## src/rtl/debug_step_controller_if.sv

```systemverilog
// Dump stream and core debug read port shared between the step controller and its consumers.
// Handshake: a dump word transfers on every fastclk edge where dump_valid && dump_ready; while
// dump_valid is high and no transfer has happened, dump_index and dump_data hold steady.
interface debug_step_controller_if;
  logic [4:0]  swith_select;
  logic [31:0] reg_read_data_1;
  logic        dump_valid;
  logic        dump_ready;
  logic [4:0]  dump_index;
  logic [31:0] dump_data;

  modport master (
    output swith_select, dump_valid, dump_index, dump_data,
    input  reg_read_data_1, dump_ready
  );

  modport slave (
    input  swith_select, dump_valid, dump_index, dump_data,
    output reg_read_data_1, dump_ready
  );
endinterface

```

## src/rtl/debug_step_controller.sv

```systemverilog
// Run/step sequencer: debounces switch_run into single cpu_step pulses, then walks the core
// debug read port over $s0-$s7, $t0-$t9 and streams each register out as a dump word.
module debug_step_controller #(
  parameter int DEBOUNCE_CYCLES = 16,
  parameter int SETTLE_CYCLES   = 2,
  parameter int STEP_CNT_W      = 16
) (
  input  logic                  fastclk,
  input  logic                  reset,
  input  logic                  switch_run,
  input  logic                  dump_req,
  debug_step_controller_if.master dbg,
  output logic                  cpu_step,
  output logic                  dump_busy,
  output logic [STEP_CNT_W-1:0] step_count,
  output logic [2:0]            fsm_state
);

  localparam int DCW = $clog2(DEBOUNCE_CYCLES);
  localparam int SCW = (SETTLE_CYCLES > 1) ? $clog2(SETTLE_CYCLES) : 1;

  typedef enum logic [2:0] {IDLE, STEP, SELECT, SETTLE, PRESENT} state_t;

  state_t                state, state_next;
  logic                  sync_a, sync_b, deb;
  logic [DCW-1:0]        deb_cnt;
  logic                  step_pending;
  logic [4:0]            ptr;
  logic [SCW-1:0]        settle_cnt;
  logic [4:0]            sel_r, idx_r;
  logic [31:0]           data_r;
  logic                  valid_r;
  logic [STEP_CNT_W-1:0] step_cnt_r;
  logic                  deb_full, deb_rise, settle_done, handshake, last_word;

  // ptr 0-7 -> $s0-$s7 (16-23), 8-15 -> $t0-$t7 (8-15), 16-17 -> $t8-$t9 (24-25)
  function automatic logic [4:0] walk_reg(input logic [4:0] p);
    if (p < 5'd8)       return p + 5'd16;
    else if (p < 5'd16) return p;
    else                return p + 5'd8;
  endfunction

  assign deb_full    = (deb_cnt == DCW'(DEBOUNCE_CYCLES - 1));
  assign deb_rise    = deb_full && (sync_b != deb) && sync_b;
  assign settle_done = (settle_cnt == SCW'(SETTLE_CYCLES - 1));
  assign handshake   = valid_r && dbg.dump_ready;
  assign last_word   = (ptr == 5'd17);

  always_ff @(posedge fastclk) begin
    if (reset) begin
      sync_a       <= 1'b0;
      sync_b       <= 1'b0;
      deb          <= 1'b0;
      deb_cnt      <= '0;
      step_pending <= 1'b0;
    end else begin
      sync_a <= switch_run;
      sync_b <= sync_a;
      if (sync_b == deb) begin
        deb_cnt <= '0;
      end else if (deb_full) begin
        deb     <= sync_b;
        deb_cnt <= '0;
      end else begin
        deb_cnt <= deb_cnt + 1'b1;
      end
      // A rise while a step is already pending is absorbed; the pending step covers it.
      if (deb_rise)           step_pending <= 1'b1;
      else if (state == STEP) step_pending <= 1'b0;
    end
  end

  always_ff @(posedge fastclk) begin
    if (reset) state <= IDLE;
    else       state <= state_next;
  end

  always_comb begin
    state_next = state;
    case (state)
      IDLE: begin
        if (step_pending)  state_next = STEP;
        else if (dump_req) state_next = SELECT;
      end
      STEP:    state_next = SELECT;
      SELECT:  state_next = SETTLE;
      SETTLE:  if (settle_done) state_next = PRESENT;
      PRESENT: if (handshake) state_next = last_word ? IDLE : SELECT;
      default: state_next = IDLE;
    endcase
  end

  always_ff @(posedge fastclk) begin
    if (reset) begin
      ptr        <= '0;
      settle_cnt <= '0;
      sel_r      <= '0;
      idx_r      <= '0;
      data_r     <= '0;
      valid_r    <= 1'b0;
      step_cnt_r <= '0;
    end else begin
      case (state)
        STEP: begin
          step_cnt_r <= step_cnt_r + 1'b1;
          ptr        <= '0;
        end
        SELECT: begin
          sel_r      <= walk_reg(ptr);
          settle_cnt <= '0;
        end
        SETTLE: begin
          if (settle_done) begin
            data_r  <= dbg.reg_read_data_1;
            idx_r   <= sel_r;
            valid_r <= 1'b1;
          end else begin
            settle_cnt <= settle_cnt + 1'b1;
          end
        end
        PRESENT: begin
          if (handshake) begin
            valid_r <= 1'b0;
            ptr     <= last_word ? 5'd0 : ptr + 5'd1;
          end
        end
        default: ;
      endcase
    end
  end

  assign dbg.swith_select = sel_r;
  assign dbg.dump_valid   = valid_r;
  assign dbg.dump_index   = idx_r;
  assign dbg.dump_data    = data_r;
  assign cpu_step         = (state == STEP);
  assign dump_busy        = (state != IDLE);
  assign step_count       = step_cnt_r;
  assign fsm_state        = state;

endmodule
```

## src/flat_wrapper.sv

```systemverilog
// flat-port wrapper written by rule: the top's interface ports become plain ports
module debug_step_controller_flat 
#(
  parameter int DEBOUNCE_CYCLES = 16,
  parameter int SETTLE_CYCLES   = 2,
  parameter int STEP_CNT_W      = 16
)
  (fastclk, reset, switch_run, dump_req, cpu_step, dump_busy, step_count, fsm_state, dbg_swith_select, dbg_dump_valid, dbg_dump_index, dbg_dump_data, dbg_reg_read_data_1, dbg_dump_ready);
  debug_step_controller_if dbg_i ();
  input  logic fastclk;
  input  logic reset;
  input  logic switch_run;
  input  logic dump_req;
  output logic cpu_step;
  output logic dump_busy;
  output logic [STEP_CNT_W-1:0] step_count;
  output logic [2:0] fsm_state;
  output wire logic [$bits(dbg_i.swith_select)-1:0] dbg_swith_select;
  output wire logic [$bits(dbg_i.dump_valid)-1:0] dbg_dump_valid;
  output wire logic [$bits(dbg_i.dump_index)-1:0] dbg_dump_index;
  output wire logic [$bits(dbg_i.dump_data)-1:0] dbg_dump_data;
  input wire logic [$bits(dbg_i.reg_read_data_1)-1:0] dbg_reg_read_data_1;
  input wire logic [$bits(dbg_i.dump_ready)-1:0] dbg_dump_ready;
  assign dbg_swith_select = dbg_i.swith_select;
  assign dbg_dump_valid = dbg_i.dump_valid;
  assign dbg_dump_index = dbg_i.dump_index;
  assign dbg_dump_data = dbg_i.dump_data;
  assign dbg_i.reg_read_data_1 = dbg_reg_read_data_1;
  assign dbg_i.dump_ready = dbg_dump_ready;
  debug_step_controller #(.DEBOUNCE_CYCLES(DEBOUNCE_CYCLES), .SETTLE_CYCLES(SETTLE_CYCLES), .STEP_CNT_W(STEP_CNT_W)) u_core (.fastclk(fastclk), .reset(reset), .switch_run(switch_run), .dump_req(dump_req), .dbg(dbg_i), .cpu_step(cpu_step), .dump_busy(dump_busy), .step_count(step_count), .fsm_state(fsm_state));
endmodule
```

## config.mk

```make
export PLATFORM = ihp-sg13g2
export DESIGN_NAME = debug_step_controller_flat
export DESIGN_NICKNAME = d
export VERILOG_FILES = /design/src/rtl/debug_step_controller_if.sv /design/src/rtl/debug_step_controller.sv /design/src/flat_wrapper.sv
export SDC_FILE = /design/constraint.sdc
export NUM_CORES = 1
export LEC_CHECK = 0
export BUFFER_PORTS_ARGS = -buffer_cell sg13g2_buf_2
export CAP_MARGIN = 20
export CORE_ASPECT_RATIO = 1.2
export CORE_MARGIN = 25
export CORE_UTILIZATION = 40
export CTS_BUF_LIST = sg13g2_buf_16
export DETAILED_ROUTE_END_ITERATION = 7
export PLACE_DENSITY = 0.65
export SYNTH_ARGS = -nofsm -noshare
export SYNTH_HDL_FRONTEND = slang
export SYNTH_SLANG_ARGS = --single-unit
```

## constraint.sdc

```tcl
create_clock -name fastclk -period 1.19 [get_ports fastclk]
set_input_delay 0.0595 -clock fastclk [delete_from_list [all_inputs] [get_ports fastclk]]
set_output_delay 0.0595 -clock fastclk [all_outputs]
set_load 0.005 [all_outputs]
```

## ihp-sg13g2_excerpts/config.mk

```make
# From ihp-sg13g2/config.mk (excerpt)
# A value set with ?= is a default, which the design's own settings replace.
export DONT_USE_CELLS += \
sg13g2_lgcp_1 \
sg13g2_sighold \
sg13g2_slgcp_1 \
sg13g2_dfrbp_2
export IO_PLACER_V ?= Metal2
export IO_PLACER_H ?= Metal3
export CORE_MARGIN ?= 17.5
export PLACE_DENSITY ?= 0.65
export MIN_ROUTING_LAYER    ?= Metal2
export MAX_ROUTING_LAYER    ?= Metal5
```

## ihp-sg13g2_excerpts/tech.lef

```lef
# From ihp-sg13g2/lef/sg13g2_tech.lef (excerpt)
LAYER Metal2
  TYPE ROUTING ;
  DIRECTION VERTICAL ;
  PITCH 0.48 ;
  WIDTH 0.20 ;
END Metal2
LAYER Metal3
  TYPE ROUTING ;
  DIRECTION HORIZONTAL ;
  PITCH 0.42 ;
  WIDTH 0.20 ;
END Metal3
LAYER Metal4
  TYPE ROUTING ;
  DIRECTION VERTICAL ;
  PITCH 0.48 ;
  WIDTH 0.20 ;
END Metal4
LAYER Metal5
  TYPE ROUTING ;
  DIRECTION HORIZONTAL ;
  PITCH 0.42 ;
  WIDTH 0.20 ;
END Metal5
# From ihp-sg13g2/lef/sg13g2_stdcell.lef (excerpt)
SITE CoreSite
  CLASS CORE ;
  SIZE 0.48 BY 3.78 ;
END CoreSite
```

## ihp-sg13g2_excerpts/setRC.tcl

```tcl
# From ihp-sg13g2/setRC.tcl (excerpt)
# kohm/um and pF/um, for estimates until the routed wires are extracted.
set_layer_rc -layer Metal2 -resistance 2.53519E-03 -capacitance 1.69121E-04
set_layer_rc -layer Metal3 -resistance 1.54329E-03 -capacitance 1.82832E-04
set_layer_rc -layer Metal4 -resistance 6.31424E-04 -capacitance 1.66454E-04
set_layer_rc -layer Metal5 -resistance 6.84051E-04 -capacitance 8.57431E-05
set_wire_rc -signal -resistance 2.07259E-03 -capacitance 1.73072E-04
set_wire_rc -clock -resistance 2.48603E-03 -capacitance 1.44812E-04
```

## ihp-sg13g2_excerpts/cells.lib

```liberty
/* Excerpt of the cell library that the flow read, with its values unchanged. Cells: for some kinds
   of gate, the type with the most instances after synthesis of run 1. It also covers part of the
   worst setup path after layout of run 1. Some of that path's arcs have their delay table, in full.
   Of an arc's conditions, only those that set its delay on the path are kept. Other cells,
   attributes and tables are omitted. */
/* ihp-sg13g2/lib/sg13g2_stdcell_typ_1p20V_25C.lib */
library (sg13g2_stdcell_typ_1p20V_25C) {
  delay_model : table_lookup;
  capacitive_load_unit (1,pf);
  leakage_power_unit : "1pW";
  time_unit : "1ns";
  voltage_unit : "1V";
  nom_temperature : 25;
  nom_voltage : 1.2;
  operating_conditions (sg13g2_stdcell_typ_1p20V_25C) {
    process : 1;
    temperature : 25;
    voltage : 1.2;
  }
  lu_table_template (TIMING_DELAY_7x7ds1) {
    variable_1 : input_net_transition;
    variable_2 : total_output_net_capacitance;
  }
  cell (sg13g2_a21oi_1) {
    area : 9.072;
    cell_leakage_power : 114.477;
    pin (Y) {
      direction : "output";
      function : "!((A1*A2)+B1)";
    }
    pin (A1) {
      direction : "input";
      capacitance : 0.00301392;
      rise_capacitance : 0.00298592;
      fall_capacitance : 0.00304192;
    }
    pin (A2) {
      direction : "input";
      capacitance : 0.00304949;
      rise_capacitance : 0.00309582;
      fall_capacitance : 0.00300316;
    }
    pin (B1) {
      direction : "input";
      capacitance : 0.00287829;
      rise_capacitance : 0.0029488;
      fall_capacitance : 0.00280779;
    }
  }
  cell (sg13g2_dfrbpq_1) {
    area : 48.9888;
    cell_leakage_power : 510.516;
    pin (Q) {
      direction : "output";
      function : "IQ";
    }
    pin (CLK) {
      direction : "input";
      capacitance : 0.00276968;
      rise_capacitance : 0.00296935;
      fall_capacitance : 0.00253673;
    }
    pin (D) {
      direction : "input";
      capacitance : 0.00141962;
      rise_capacitance : 0.00140953;
      fall_capacitance : 0.00142972;
    }
    pin (RESET_B) {
      direction : "input";
      capacitance : 0.00508666;
      rise_capacitance : 0.00509659;
      fall_capacitance : 0.00507838;
    }
    ff (IQ,IQN) {
      clear : "RESET_B'";
      clocked_on : "CLK";
      next_state : "D";
    }
  }
  cell (sg13g2_mux2_1) {
    area : 18.144;
    pin (X) {
      direction : "output";
      function : "(!S*A0)+(S*A1)";
      timing () {
        related_pin : "S";
        timing_sense : negative_unate;
        timing_type : combinational;
        when : "(A0 * !A1)";
        cell_rise (TIMING_DELAY_7x7ds1) {
          index_1 ("0.0186, 0.0966, 0.174, 0.3294, 0.6408, 1.263, 2.5074");
          index_2 ("0.001, 0.0234, 0.039, 0.0648, 0.108, 0.18, 0.3");
          values ( \
            "0.115562, 0.184804, 0.228487, 0.300162, 0.420002, 0.619189, 0.950864", \
            "0.148863, 0.218209, 0.261906, 0.333675, 0.453421, 0.652689, 0.984593", \
            "0.169573, 0.238893, 0.282511, 0.354227, 0.473924, 0.673092, 1.00505", \
            "0.198968, 0.268352, 0.312032, 0.383808, 0.503451, 0.702602, 1.03451", \
            "0.239616, 0.309238, 0.352924, 0.424786, 0.544443, 0.743686, 1.07545", \
            "0.291374, 0.361519, 0.405289, 0.477068, 0.596893, 0.796155, 1.12786", \
            "0.354329, 0.426147, 0.46997, 0.541779, 0.661602, 0.861093, 1.19323" \
          );
        }
      }
    }
    pin (A0) {
      direction : "input";
      capacitance : 0.00278055;
      rise_capacitance : 0.00282301;
      fall_capacitance : 0.00273808;
    }
    pin (A1) {
      direction : "input";
      capacitance : 0.00288461;
      rise_capacitance : 0.0029269;
      fall_capacitance : 0.00284232;
    }
    pin (S) {
      direction : "input";
      capacitance : 0.00505031;
      rise_capacitance : 0.00509659;
      fall_capacitance : 0.00500403;
    }
  }
  cell (sg13g2_nand2_1) {
    area : 7.2576;
    cell_leakage_power : 81.2456;
    pin (Y) {
      direction : "output";
      function : "!(A*B)";
    }
    pin (A) {
      direction : "input";
      capacitance : 0.00288593;
      rise_capacitance : 0.00292764;
      fall_capacitance : 0.00284422;
    }
    pin (B) {
      direction : "input";
      capacitance : 0.00297812;
      rise_capacitance : 0.00309603;
      fall_capacitance : 0.0028602;
    }
  }
  cell (sg13g2_nand4_1) {
    area : 10.8864;
    pin (Y) {
      direction : "output";
      function : "!(A*B*C*D)";
      timing () {
        related_pin : "D";
        timing_sense : negative_unate;
        timing_type : combinational;
        cell_fall (TIMING_DELAY_7x7ds1) {
          index_1 ("0.0186, 0.0966, 0.174, 0.3294, 0.6408, 1.263, 2.5074");
          index_2 ("0.001, 0.0234, 0.039, 0.0648, 0.108, 0.18, 0.3");
          values ( \
            "0.0829563, 0.26089, 0.383439, 0.585524, 0.924268, 1.4886, 2.429", \
            "0.108794, 0.289985, 0.412895, 0.615797, 0.954387, 1.51909, 2.45905", \
            "0.1265, 0.313436, 0.436884, 0.639755, 0.978807, 1.54337, 2.48389", \
            "0.15249, 0.354015, 0.480567, 0.684932, 1.02435, 1.58912, 2.53059", \
            "0.187634, 0.422377, 0.557601, 0.77073, 1.11463, 1.68012, 2.62139", \
            "0.228723, 0.531543, 0.685669, 0.918641, 1.28188, 1.86062, 2.80524", \
            "0.284925, 0.693449, 0.885356, 1.15815, 1.56272, 2.18255, 3.1595" \
          );
        }
      }
    }
    pin (A) {
      direction : "input";
      capacitance : 0.00287103;
      rise_capacitance : 0.00290247;
      fall_capacitance : 0.00283958;
    }
    pin (B) {
      direction : "input";
      capacitance : 0.00301034;
      rise_capacitance : 0.00310698;
      fall_capacitance : 0.00291369;
    }
    pin (C) {
      direction : "input";
      capacitance : 0.00302907;
      rise_capacitance : 0.00313842;
      fall_capacitance : 0.00291972;
    }
    pin (D) {
      direction : "input";
      capacitance : 0.00299934;
      rise_capacitance : 0.00312127;
      fall_capacitance : 0.00287742;
    }
  }
}
```

Yosys cells after proc, flatten, opt, wreduce, memory -nomap -nowiden

Cells that the tools add are included.

Flip-flop bits (word level): 76
Output and inout port bits: 64

Muxes and demuxes: 18
Bitwise logic cells: 1
Magnitude comparators: 2
Eq/ne operators: 11
$add $sub $neg: 6
Reduce and logical (&&, ||, !) cells: 15

Operators by type and width:

| operator                                              | count |
|---|---|
| 2-to-1 mux 5 bit                                      | 4 |
| adder 16 x 1 -> 16 bit, second input constant         | 1 |
| one-hot mux 3 bit (5 select lines)                    | 1 |
| 2-to-1 mux 3 bit                                      | 4 |
| one-hot mux 5 bit (2 select lines)                    | 1 |
| nonzero test 2 bit                                    | 4 |
| == test 3 x 2 -> 1 bit, second input constant         | 2 |
| AND reduction 2 bit                                   | 3 |
| AND reduction 3 bit                                   | 2 |
| adder 5 x 1 -> 5 bit, second input constant           | 1 |
| adder 5 x 4 -> 5 bit, second input constant           | 1 |
| adder 5 bit, second input constant                    | 1 |
| == test 5 bit, second input constant                  | 1 |
| < comparator 5 x 4 -> 1 bit, second input constant    | 1 |
| < comparator 5 bit, second input constant             | 1 |
| 2-to-1 mux 1 bit                                      | 5 |
| adder 4 x 1 -> 4 bit, second input constant           | 1 |
| == test 4 bit, second input constant                  | 1 |
| inequality test 2 x 1 -> 1 bit, second input constant | 2 |
| one-hot mux 1 bit (2 select lines)                    | 2 |
| == test 3 x 1 -> 1 bit, second input constant         | 1 |
| == test 3 bit, second input constant                  | 1 |
| logical AND 1 bit                                     | 3 |
| zero test 3 bit                                       | 1 |
| other kinds (8)                                       | 8 |

Depth between registers and ports, before layout

Gate-level depths: netlist of run 1.

Depth in word-level cells: 4
Gate-level depth with buffers: 7
Gate-level depth less buffers: 5

Worst setup path before layout of run 1

No wires, ideal clock.

Kind: reg-to-reg
From: register u_core.state[2], in the netlist u_core.fsm_state[2]
To: register u_core.step_cnt_r[15], in the netlist u_core.step_count[15]
Arrival time: 991 ps
Setup time: 118 ps
Setup slack: 81 ps
Data required time: 1072 ps
Cell stages (with the launch flop): 6
Cells stage by stage: dfrbpq_1 or2_1 or4_2 nor2_2 nand4_1 mux2_1

Cells in the longest elaborated chain, start to end: 1

RTL lines:

| element                  | RTL line                     | text |
|---|---|---|
| start: declaration       | debug_step_controller.sv:24  | `state_t state, state_next;` |
| start signal: assignment | debug_step_controller.sv:75  | `else state <= state_next;` |
| == test 3 x 1 -> 1 bit   | debug_step_controller.sv:103 | `case (state)` |
| end signal: assignment   | debug_step_controller.sv:105 | `step_cnt_r <= step_cnt_r + 1'b1;` |
| end: declaration         | debug_step_controller.sv:33  | `logic [STEP_CNT_W-1:0] step_cnt_r;` |

Every way passes these cells.
A chain may end at the register's enable or synchronous reset.

Final worst setup path of run 1

From: register u_core.state[1], in the netlist u_core.fsm_state[1]
To: register u_core.step_cnt_r[15], in the netlist u_core.step_count[15]

Same word-level chain as after synthesis.

Use of the excerpt's cells after synthesis of run 1

Cells by type:

| cell type                     | count | total area (um^2) |
|---|---|---|
| nand2_1                       | 97    | 704.0 |
| dfrbpq_1                      | 76    | 3723.1 |
| a21oi_1                       | 53    | 480.8 |
| nand4_1                       | 6     | 65.3 |
| mux2_1                        | 2     | 36.3 |
| types not in the excerpt (29) | 139   | 1349.8 |
| total                         | 373   | 6359.4 |

Slew, load and delay along the final worst setup path of run 1

With extracted wires. A load is pins plus wire; the timer also models wire resistance, so a delay can differ from the table's value at that load.

Kind: reg-to-reg
Clock arrival at the launching flip-flop: 0.2043 ns

Arc by arc:

| cell type | arc      | transitions  | wire delay to the input (ns) | slew at the input (ns) | fanout | load (pF) | arc delay (ns) |
|---|---|---|---|---|---|---|---|
| dfrbpq_1  | CLK to Q | rise to fall | 0.0000                       | 0.0227                 | 4      | 0.0131    | 0.1858 |
| or2_1     | A to X   | fall to fall | 0.0001                       | 0.0485                 | 4      | 0.0186    | 0.1549 |
| or4_2     | A to X   | fall to fall | 0.0001                       | 0.0739                 | 3      | 0.0170    | 0.2869 |
| nor2_2    | B to Y   | fall to rise | 0.0003                       | 0.0731                 | 2      | 0.0110    | 0.0800 |
| nand4_1   | D to Y   | rise to fall | 0.0002                       | 0.0816                 | 1      | 0.0069    | 0.1512 |
| mux2_1    | S to X   | fall to rise | 0.0000                       | 0.1164                 | 1      | 0.0017    | 0.1562 |

Arrival time: 1.2201 ns
Data required time: 1.2816 ns
Setup slack: 0.0615 ns

==> results of run 1 <==
-- synthesized netlist by cell type, drive strengths merged, types with 2 or more instances --
cell and count:
nand2 97, dfrbpq 76, a21oi 53, nor2 36
buf 18, nand3 12, xor2 11, nor2b 9
inv 8, o21ai 8, nor3 7, xnor2 7
nand4 6, and2 3, mux2 3, nor4 3
or2 3, a22oi 2, nand2b 2, or3 2
or4 2
-- logic make-up after synthesis --
family / after synthesis
DFF: 76
other: 1
muxes: 3
xor gates and xnor gates: 18
and+or+nand+nor: 185
AOI/OAI and AO/OA: 64
buffers and inverters: 26
-- critical path: stages (launching register included) --
cell      delay, ps
dfrbpq_1        190
or2_1           150
or4_2           290
nor2_2           80
nand4_1         150
mux2_1          160
-- registers in the layout, indices dropped and copies added (netlist names) --
| signal | flops |
|---|---|
| u_core.ptr | 5 |
| u_core.deb_cnt | 4 |
| u_core.dbg.dump_valid | 1 |
| u_core.sync_b | 1 |
| u_core.settle_cnt | 1 |
| u_core.dbg.dump_index | 5 |
| u_core.fsm_state | 3 |
| u_core.deb | 1 |
| u_core.step_count | 16 |
| u_core.sync_a | 1 |
| u_core.dbg.swith_select | 5 |
| u_core.dbg.dump_data | 32 |
| u_core.step_pending | 1 |
-- what timing repair did --
| item | 4_1_cts | 5_1_grt |
|---|---|---|
| endpoints found under the hold margin | 5 | 1 |
| endpoints found under the setup margin | 0 | 21 |
| gates resized for setup | 0 | 5 |
| hold buffers | 5 | 1 |
| setup buffers | 0 | 1 |
-- power by group --
group | total, W | switching, W | internal, W
clock network | 0.00288 | 0.000810 | 0.00207
registers | 0.00352 | 0.0000161 | 0.00350
logic | 0.000256 | 0.000148 | 0.000108
-- placed cells by master, fill, tap and decap left out, types with 6 or more instances in the layout --
cell type	count
o21ai_1	8
a21oi_1	53
nand2_1	96
buf_16	17
nor2b_1	9
inv_1	11
dfrbpq_1	75
nand3_1	12
buf_1	42
nor3_1	7
xnor2_1	7
xor2_1	11
tiehi	76
nand4_1	6
nor2_1	34
buf_2	106
dlygate4sd3_1	6
-- per-layer routing --
metal | wire (um) | share of wire | GRT usage
Metal2 | 7690 | 0.58 | 0.157
Metal3 | 5200 | 0.39 | 0.0831
Metal4 | 380 | 0.029 | 0.000853
Metal5 | 0 | 0 | 0
-- layout make-up --
class	count	area, um2
fillers	865	6590
tie cells	76	552
clock buffers	17	771
inverters	8	45.4
multi-input cells	270	2430
repair buffers	157	1420
flip-flops and latches	76	3720
clock inverters	4	21.8
-- path summary, 6_finish.rpt --
path	startpoint	endpoint	slack, ps	cells past startpoint
max reg2reg	u_core.fsm_state[1]	u_core.step_count[15]	60	5
min reg2reg	u_core.sync_a	u_core.sync_b	260	1
min	dbg_reg_read_data_1[20]	u_core.dbg.dump_data[20]	10	3
max	u_core.fsm_state[1]	u_core.step_count[15]	60	5
-- metrics by stage --
stage                     power [W]  utilization  cells  setup WS, ps  instance area (um2)
after floorplan             0.00367            -    448          81.4                 6900
after global placement      0.00378        0.516    579          59.0                 8030
after detailed placement    0.00378        0.517    580          34.4                 8040
after CTS                   0.00670        0.573    606          30.8                 8910
after global routing        0.00683        0.576    608          5.06                 8960
final                       0.00665        0.576    608          61.5                 8960
==> flow_metrics.py, run 1 <==
metrics = {
    "layout": {
        "area_growth_pct": 40.9,
        "diodes": 0,
        "final_net_count": 643,
        "drive_above_1_share": 0.222,
    },
    "clock_tree": {
        "ctsHtreeMaxLevel": 4,
        "ctsRootBufferMaster": "buf_16",
        "path_clk_slew_ps": 20,
        "clock-sinks": 76,
        "clock_latency_ps": 210,
        "clockBufferDepth": 2,
        "cts_buffers": 17,
        "cts_tree": "built",
    },
    "global_routing": {
        "grt_max_degree": 17,
        "grtUsageTotal": 0.0583,
        "antenna_found_initial": 0,
        "grt_pass1_wl_um": 20300,
        "grt_pass1_vias": 3033,
        "grt-ovfl-total": 0,
    },
    "die": {
        "die_x_um": 165,
        "start_util": 0.409,
        "die_h_um": 188,
        "core_area_mm2": 0.0155,
        "well_tap_count": 0,
        "ios": 101,
        "dieArea_mm2": 0.0311,
        "num_rows": 36,
    },
    "sta": {
        "fin_crit_sh": 0.948,
        "worstMarginPinSlew_ps": 242,
        "fin_crit_ps": 1130,
        "finalSetupTns_ps": 0,
        "drv_fanout": 1,
        "maxSlewViolCount": 0,
        "finalSetupViolCount": 0,
        "fin_hold_ws_ps": 13.1,
        "slew_headroom": 0.903,
        "rsz0062_at_grt": "false",
        "fmax_mhz": 886,
        "fin_skew_ps": 9.24,
        "hold_violations": 0,
    },
    "route": {
        "wl_per_cell_um": 21.8,
        "viasPerCell": 5.00,
        "dr.pass1.iters": 5,
        "drt-total-wl_um": 13300,
        "antenna_left": 0,
        "detailroute.via_count": 3040,
        "initialDrtViolationCount": 138,
        "drc": 0,
    },
    "status": {
        "violations": "fanout limit",
        "status": "finished, violations left",
    },
    "setup_path": {
        "critPathRequiredTime_ps": 1280,
        "end_kind": "register",
        "cp-start-kind": "register",
        "critPathArrivalTime_ps": 1220,
        "crit_fanout": 4,
        "crit_type": "reg -> reg",
    },
    "yosys": {
        "synth.distinct_cells": 34,
        "ys_warn_count": 1,
        "syn_area_mm2": 0.00636,
        "syn_inst": 373,
        "synth_compound_area_frac": 0.0927,
        "synthTopCellsByArea": "dfrbpq_1 (59%), nand2_1 (11%), a21oi_1 (7.6%)",
        "yosys.area.top_type": "dfrbpq_1",
        "synthSimpleGateAreaFrac": 0.236,
        "synth_xor_area_frac": 0.0411,
        "synth_comb_area_leader": "simple AND/OR/NAND/NOR gates",
        "syn_area_per_cell_um2": 17.0,
        "ys.flop_type": "dfrbpq_1",
        "yosysSeqAreaShare": 0.585,
        "synth_mux_area_frac": 0.00884,
        "synth_top_cell_area_share": 0.585,
        "yosys_register_bits": 76,
    },
    "place": {
        "port_buffers": 100,
        "dp_hpwl_um": 10800,
        "gp_congestion": 0.493,
    },
    "power": {
        "power_leakage_nw": 460,
        "vdd_drop_max_uv": 16300,
        "powerDensity_mw_per_mm2": 742,
    },
    "worst_hold_path": {
        "hold_path_class": "in -> reg",
    },
    "job": {
        "cap_violations": 0,
    },
}
Note: power is estimated with default switching activity, not from simulation.
==> run 2, diff against run 1 <==
--- a/config.mk
+++ b/config.mk
@@ -5,6 +5,7 @@
 export SDC_FILE = /design/constraint.sdc
 export NUM_CORES = 1
 export LEC_CHECK = 0
+export ABC_AREA = 1
 export BUFFER_PORTS_ARGS = -buffer_cell sg13g2_buf_2
 export CAP_MARGIN = 20
 export CORE_ASPECT_RATIO = 1.2
@@ -12,7 +13,7 @@
 export CORE_UTILIZATION = 40
 export CTS_BUF_LIST = sg13g2_buf_16
 export DETAILED_ROUTE_END_ITERATION = 7
-export PLACE_DENSITY = 0.65
+export PLACE_DENSITY = 0.68
 export SYNTH_ARGS = -nofsm -noshare
 export SYNTH_HDL_FRONTEND = slang
 export SYNTH_SLANG_ARGS = --single-unit
==> constraint.sdc (replaced) <==
create_clock -name fastclk -period 0.9 [get_ports fastclk]
set_input_delay 0.045 -clock fastclk [delete_from_list [all_inputs] [get_ports fastclk]]
set_output_delay 0.045 -clock fastclk [all_outputs]
set_load 0.005 [all_outputs]
==> flow_metrics.py, run 2 <==
metrics = {
    "status": {
        "status": "finished, violations left",
        "violations": "fanout limit, setup timing",
    },
    "route": {
        "detailroute.via_count": 3280,
        "drc": 0,
        "initialDrtViolationCount": 112,
        "viasPerCell": 4.74,
        "wl_metal4_um": 262,
        "wl_metal2_um": 9060,
        "wl_per_cell_um": 21.0,
        "metal3_length_um": 5220,
        "drt-total-wl_um": 14500,
        "antenna_left": 0,
        "dr.pass1.iters": 4,
    },
    "yosys": {
        "synth.most_common_cell": "dfrbpq_1",
        "ys.flop_type": "dfrbpq_1",
        "yosysSeqAreaShare": 0.620,
        "synth_top_cell_area_share": 0.620,
        "yosys_register_bits": 76,
        "synth.distinct_cells": 22,
        "syn_inst": 359,
        "ys_warn_count": 1,
        "yosys.area.top_type": "dfrbpq_1",
        "synthTopCellsByArea": "dfrbpq_1 (62%), a21oi_1 (8.3%), o21ai_1 (7.1%)",
        "yosys-top-cells-count": "dfrbpq_1 (76), inv_1 (65), a21oi_1 (55), o21ai_1 (47), nor2_1 (32)",
        "syn_area_mm2": 0.00600,
        "syn_area_per_cell_um2": 16.7,
    },
    "sta": {
        "rsz0062_at_grt": "true",
        "fmax_mhz": 743,
        "hold_violations": 0,
        "maxSlewViolCount": 0,
        "finalSetupViolCount": 62,
        "worstMarginPinSlew_ps": 188,
        "slew_headroom": 0.925,
        "finalWorstSetupSlack_ps": -446,
        "fin_crit_sh": 1.50,
        "fin_skew_ps": 5.09,
        "drv_fanout": 1,
        "fin_crit_ps": 1350,
    },
    "die": {
        "start_util": 0.408,
        "core_area_mm2": 0.0147,
        "well_tap_count": 0,
        "die_h_um": 184,
        "die_x_um": 162,
        "num_rows": 35,
        "dieArea_mm2": 0.0298,
        "ios": 101,
    },
    "setup_path": {
        "crit_type": "reg -> reg",
        "critPathRequiredTime_ps": 990,
        "critPathArrivalTime_ps": 1430,
        "cp-start-kind": "register",
        "ff2ff_path_depth": 12,
        "crit_fanout": 2,
        "end_kind": "register",
    },
    "power": {
        "powerDensity_mw_per_mm2": 1120,
        "power_leakage_nw": 370,
        "vdd_drop_max_uv": 43800,
    },
    "place": {
        "port_buffers": 100,
        "dp_hpwl_um": 10700,
        "gp_congestion": 0.535,
        "place_inst": 603,
        "dpl-instance-area_mm2": 0.00813,
    },
    "layout": {
        "design_area_mm2": 0.0102,
        "diodes": 0,
        "area_growth_pct": 70.1,
        "layout_common_cells": "buf_2 (122), tiehi (76), inv_1 (74)",
        "final_net_count": 716,
        "drive_above_1_share": 0.309,
        "largest_reg_flops": 32,
        "stdcell_count": 692,
        "layout_commonest_cell": "buf_2",
    },
    "job": {
        "cap_violations": 0,
    },
    "clock_tree": {
        "clock_latency_ps": 210,
        "cts_buffers": 17,
        "clock-sinks": 76,
        "cts_tree": "built",
        "path_clk_slew_ps": 30,
        "ctsHtreeMaxLevel": 4,
        "clockBufferDepth": 2,
        "ctsRootBufferMaster": "buf_16",
    },
    "global_routing": {
        "grt_pass1_vias": 3320,
        "antenna_found_initial": 0,
        "grt-ovfl-total": 0,
        "grt_max_degree": 17,
        "grt_pass1_wl_um": 21800,
        "grtUsageTotal": 0.0650,
    },
    "worst_hold_path": {
        "whs_path_depth": 3,
        "hold_path_class": "in -> reg",
    },
}
[run 2: cells by family after synthesis]
logic type / count (synthesis) / share of synthesized area
compound gates: 103 / 0.157
xor+xnor: 2 / 0.00484
buf+inv: 82 / 0.0798
flops: 76 / 0.620
other cells: 1 / 0.00121
simple gates: 95 / 0.138
[run 2: per-stage QoR]
step | hold WS [ps] | TNS (ps) | util | setup slack [ps] | power (W)
6_report | 16.6 | -19490 | 0.693 | -446 | 0.0114
5_1_grt | 3.99 | -24960 | 0.693 | -546 | 0.0119
4_1_cts | 0.0318 | -17110 | 0.677 | -404 | 0.0113
3_5_place_dp | 211 | -16410 | 0.552 | -418 | 0.00696
3_3_place_gp | 209 | -14040 | 0.552 | -371 | 0.00692
2_1_floorplan | 135 | -8370 | - | -455 | 0.00604
[run 2: worst max-delay path: stages (launching register included)]
cell and delay, ps:
dfrbpq_2 180, nor2_2 60, nand2_2 60, nor2_2 60
nand4_1 160, nor3_2 120, nand4_1 160, buf_1 110
buf_2 80, buf_2 80, inv_2 40, buf_2 80
nor3_2 40
[run 2: worst paths after layout]
check                          startpoint                  endpoint  slack [ps]
setup / recovery      u_core.fsm_state[2]     u_core.step_count[10]        -450
hold reg to reg             u_core.sync_a             u_core.sync_b         260
hold / removal    dbg_reg_read_data_1[24]  u_core.dbg.dump_data[24]          20
setup reg to reg      u_core.fsm_state[2]     u_core.step_count[10]        -450
[run 2: repair_timing]
item | CTS | global route
gates resized for setup | 49 | 32
pin swaps | 16 | 15
setup buffers | 47 | 17
hold buffers | 29 | 0
hold endpoints to repair | 29 | 0
setup endpoints to repair | 62 | 74
[run 2: area by class of cell]
| cell class | instances | area, um2 |
|---|---|---|
| Fill cell | 698 | 4520 |
| Sequential cell | 76 | 3730 |
| Timing Repair Buffer | 243 | 2750 |
| Multi-Input combinational cell | 200 | 1960 |
| Clock buffer | 17 | 771 |
| Tie cell | 76 | 552 |
| Inverter | 65 | 365 |
| Clock inverter | 15 | 81.6 |
[run 2: routing by layer]
layer   GRT usage  share of wire  vias to the layer above
Metal1          -              -                     1813
Metal2      0.185           0.62                     1418
Metal3     0.0869           0.36                       49
Metal4          0          0.018                        0
Metal5          0              0                        -
[run 2: where the power goes]
group	total (W)	switching, W	internal, W
combinational	0.00215	0.000960	0.00119
clock	0.00393	0.00116	0.00277
sequential	0.00535	0.000146	0.00520
total	0.0114	0.00227	0.00916
==> run 3, diff against run 2 <==
--- a/config.mk
+++ b/config.mk
@@ -6,12 +6,12 @@
 export NUM_CORES = 1
 export LEC_CHECK = 0
 export ABC_AREA = 1
-export BUFFER_PORTS_ARGS = -buffer_cell sg13g2_buf_2
+export BUFFER_PORTS_ARGS = -buffer_cell sg13g2_buf_4
 export CAP_MARGIN = 20
 export CORE_ASPECT_RATIO = 1.2
 export CORE_MARGIN = 25
 export CORE_UTILIZATION = 40
-export CTS_BUF_LIST = sg13g2_buf_16
+export CTS_BUF_LIST = sg13g2_buf_4 sg13g2_buf_8
 export DETAILED_ROUTE_END_ITERATION = 7
 export PLACE_DENSITY = 0.68
 export SYNTH_ARGS = -nofsm -noshare
==> flow_metrics.py, run 3 (same netlist as run 2, synthesis figures left out) <==
metrics = {
    "status": {
        "status": "finished, violations left",
        "violations": "fanout limit, setup timing",
    },
    "sta": {
        "slew_headroom": 0.919,
        "finalSetupViolCount": 63,
        "maxSlewViolCount": 0,
        "fin_crit_ps": 1340,
        "fmax_mhz": 744,
        "finalWorstSetupSlack_ps": -443,
        "fin_skew_ps": 6.11,
        "drv_fanout": 1,
        "fin_crit_sh": 1.49,
        "worstMarginPinSlew_ps": 203,
        "hold_violations": 0,
        "rsz0062_at_grt": "true",
    },
    "power": {
        "pwr-share-seq": 0.541,
        "power_leakage_nw": 371,
        "clkPwrFrac": 0.239,
        "powerDensity_mw_per_mm2": 972,
        "combPwrFrac": 0.219,
        "power.internal_w": 0.00785,
        "swShare": 0.207,
        "switchingPower_w": 0.00205,
        "vdd_drop_max_uv": 9310,
    },
    "setup_path": {
        "crit_path_frequent_cell": "nor2_2",
        "ff2ff_path_depth": 10,
        "slowest_delay_ps": 190,
        "crit_type": "reg -> reg",
        "crit_family": "simple AND/OR/NAND/NOR gates",
        "crit_buf_inv": 0,
        "crit_fanout": 5,
        "cp-start-kind": "register",
        "critPathRequiredTime_ps": 1120,
        "reg2reg_from": "u_core.fsm_state[1]",
        "r2r-end": "u_core.step_count[14]",
        "crit_chain": "nor2_2 > nand2_2 > nor2_2 > nand4_1 > nor3_2 > nand4_1 > nor3_2 > and2_1 > nor2_2 > nor2_2",
        "critPathArrivalTime_ps": 1560,
        "end_kind": "register",
        "crit_slowest_cell": "dfrbpq_2",
        "ff2ff_setup_slack_ps": -440,
    },
    "worst_hold_path": {
        "holdPathEnd": "u_core.fsm_state[2]",
        "hp-start": "dbg_dump_ready",
        "whs_path_depth": 4,
        "hold_path_class": "in -> reg",
    },
    "clock_tree": {
        "clock_latency_ps": 340,
        "ctsHtreeMaxLevel": 4,
        "cts_tree": "built",
        "ctsRootBufferMaster": "buf_4",
        "cts_buffers": 17,
        "path_clk_slew_ps": 40,
        "clockBufferDepth": 2,
        "clock-sinks": 76,
    },
    "route": {
        "drc": 0,
        "initialDrtViolationCount": 145,
        "dr.pass1.iters": 4,
        "wl_per_cell_um": 21.2,
        "drt-total-wl_um": 14400,
        "viasPerCell": 4.78,
        "antenna_left": 0,
        "detailroute.via_count": 3248,
    },
    "die": {
        "well_tap_count": 0,
        "ios": 101,
        "start_util": 0.408,
        "dieArea_mm2": 0.0298,
        "core_area_mm2": 0.0147,
        "die_h_um": 184,
        "die_x_um": 162,
        "num_rows": 35,
    },
    "global_routing": {
        "grt_pass1_vias": 3393,
        "grt_pass1_wl_um": 22500,
        "grtUsageTotal": 0.0673,
        "antenna_found_initial": 0,
        "grt-ovfl-total": 0,
        "grt_max_degree": 17,
    },
    "layout": {
        "drive_above_1_share": 0.283,
        "regArea_mm2": 0.00373,
        "final_net_count": 703,
        "layout_common_cells": "buf_4 (103), inv_1 (77), tiehi (76)",
        "diodes": 0,
        "fillers": 713,
        "multi_input_comb_area_mm2": 0.00194,
        "largest_reg_flops": 32,
        "area_growth_pct": 69.7,
        "utilization": 0.691,
        "layout_commonest_cell": "buf_4",
        "stdcell_count": 679,
    },
    "place": {
        "dp_hpwl_um": 10700,
        "gp_congestion": 0.532,
        "place_inst": 599,
        "port_buffers": 100,
    },
    "job": {
        "cap_violations": 0,
    },
}
## run 3: cell count changes in the layout (fill, tap and decap cells not counted), sizes merged
cell	delta
buf	-18
dlygate4sd3	+5
## run 3: area by class of cell
type / instances / area share
multi-input combinational: 200 / 0.190
inverter: 65 / 0.0353
tie: 76 / 0.0542
sequential: 76 / 0.366
clock inverter: 15 / 0.00802
clock buffer: 17 / 0.0385
timing repair buffer: 230 / 0.307
## run 3: routing by layer
layer | share of wire | vias to the layer above | routed length (um) | global-route usage
Metal5 | 0 | - | 0 | 0
Metal3 | 0.36 | 37 | 5240 | 0.0894
Metal4 | 0.010 | 0 | 148 | 0
Metal2 | 0.63 | 1425 | 9010 | 0.192
Metal1 | - | 1786 | - | -
## run 3: per-stage QoR
step / setup TNS, ps / cell area (um2) / hold slack (ps) / worst slack, ps / power [W]
3_5_place_dp: -16670 / 8640 / 197 / -431 / 0.00718
6_report: -17880 / 10200 / 7.37 / -443 / 0.00990
3_3_place_gp: -14260 / 8640 / 197 / -364 / 0.00714
5_1_grt: -24790 / 10200 / 4.10 / -557 / 0.0104
4_1_cts: -18690 / 10000 / -15.3 / -427 / 0.00994
2_1_floorplan: -8370 / 6600 / 135 / -455 / 0.00604
## run 3: power groups by stage
stage                     logic, W  registers, W  clock network, W
final                      0.00217       0.00536           0.00237
after global routing       0.00238       0.00539           0.00258
after CTS                  0.00215       0.00536           0.00243
after detailed placement   0.00178       0.00540                 0
after global placement     0.00175       0.00539                 0
after floorplan           0.000651       0.00539                 0
## run 3: worst min-delay path, delay by kind of cell
kind / cells / cell delay, ps
AOI/OAI and AO/OA: 1 / 70
buffers and inverters: 1 / 70
and+or+nand+nor: 2 / 120
## run 3: worst max-delay path by stage
| stage | start | endpoint | slack [ps] | cells past startpoint |
|---|---|---|---|---|
| 2_1_floorplan | u_core.fsm_state[1] | u_core.step_count[14] | -460 | 10 |
| 3_5_place_dp | u_core.fsm_state[1] | u_core.step_count[14] | -430 | 10 |
| 3_3_place_gp | u_core.fsm_state[1] | u_core.step_count[14] | -360 | 10 |
| 5_1_grt | u_core.fsm_state[1] | u_core.step_count[14] | -560 | 10 |
| 6_report | u_core.fsm_state[1] | u_core.step_count[14] | -440 | 10 |
| 4_1_cts | u_core.fsm_state[1] | u_core.step_count[14] | -430 | 10 |
## run 3: timing repair
| action | 4_1_cts | 5_1_grt |
|---|---|---|
| setup endpoints to repair | 64 | 74 |
| hold buffers | 34 | 0 |
| pin swaps | 6 | 9 |
| resized for setup | 30 | 29 |
| setup buffers | 20 | 8 |
| endpoints found under the hold margin | 37 | 0 |
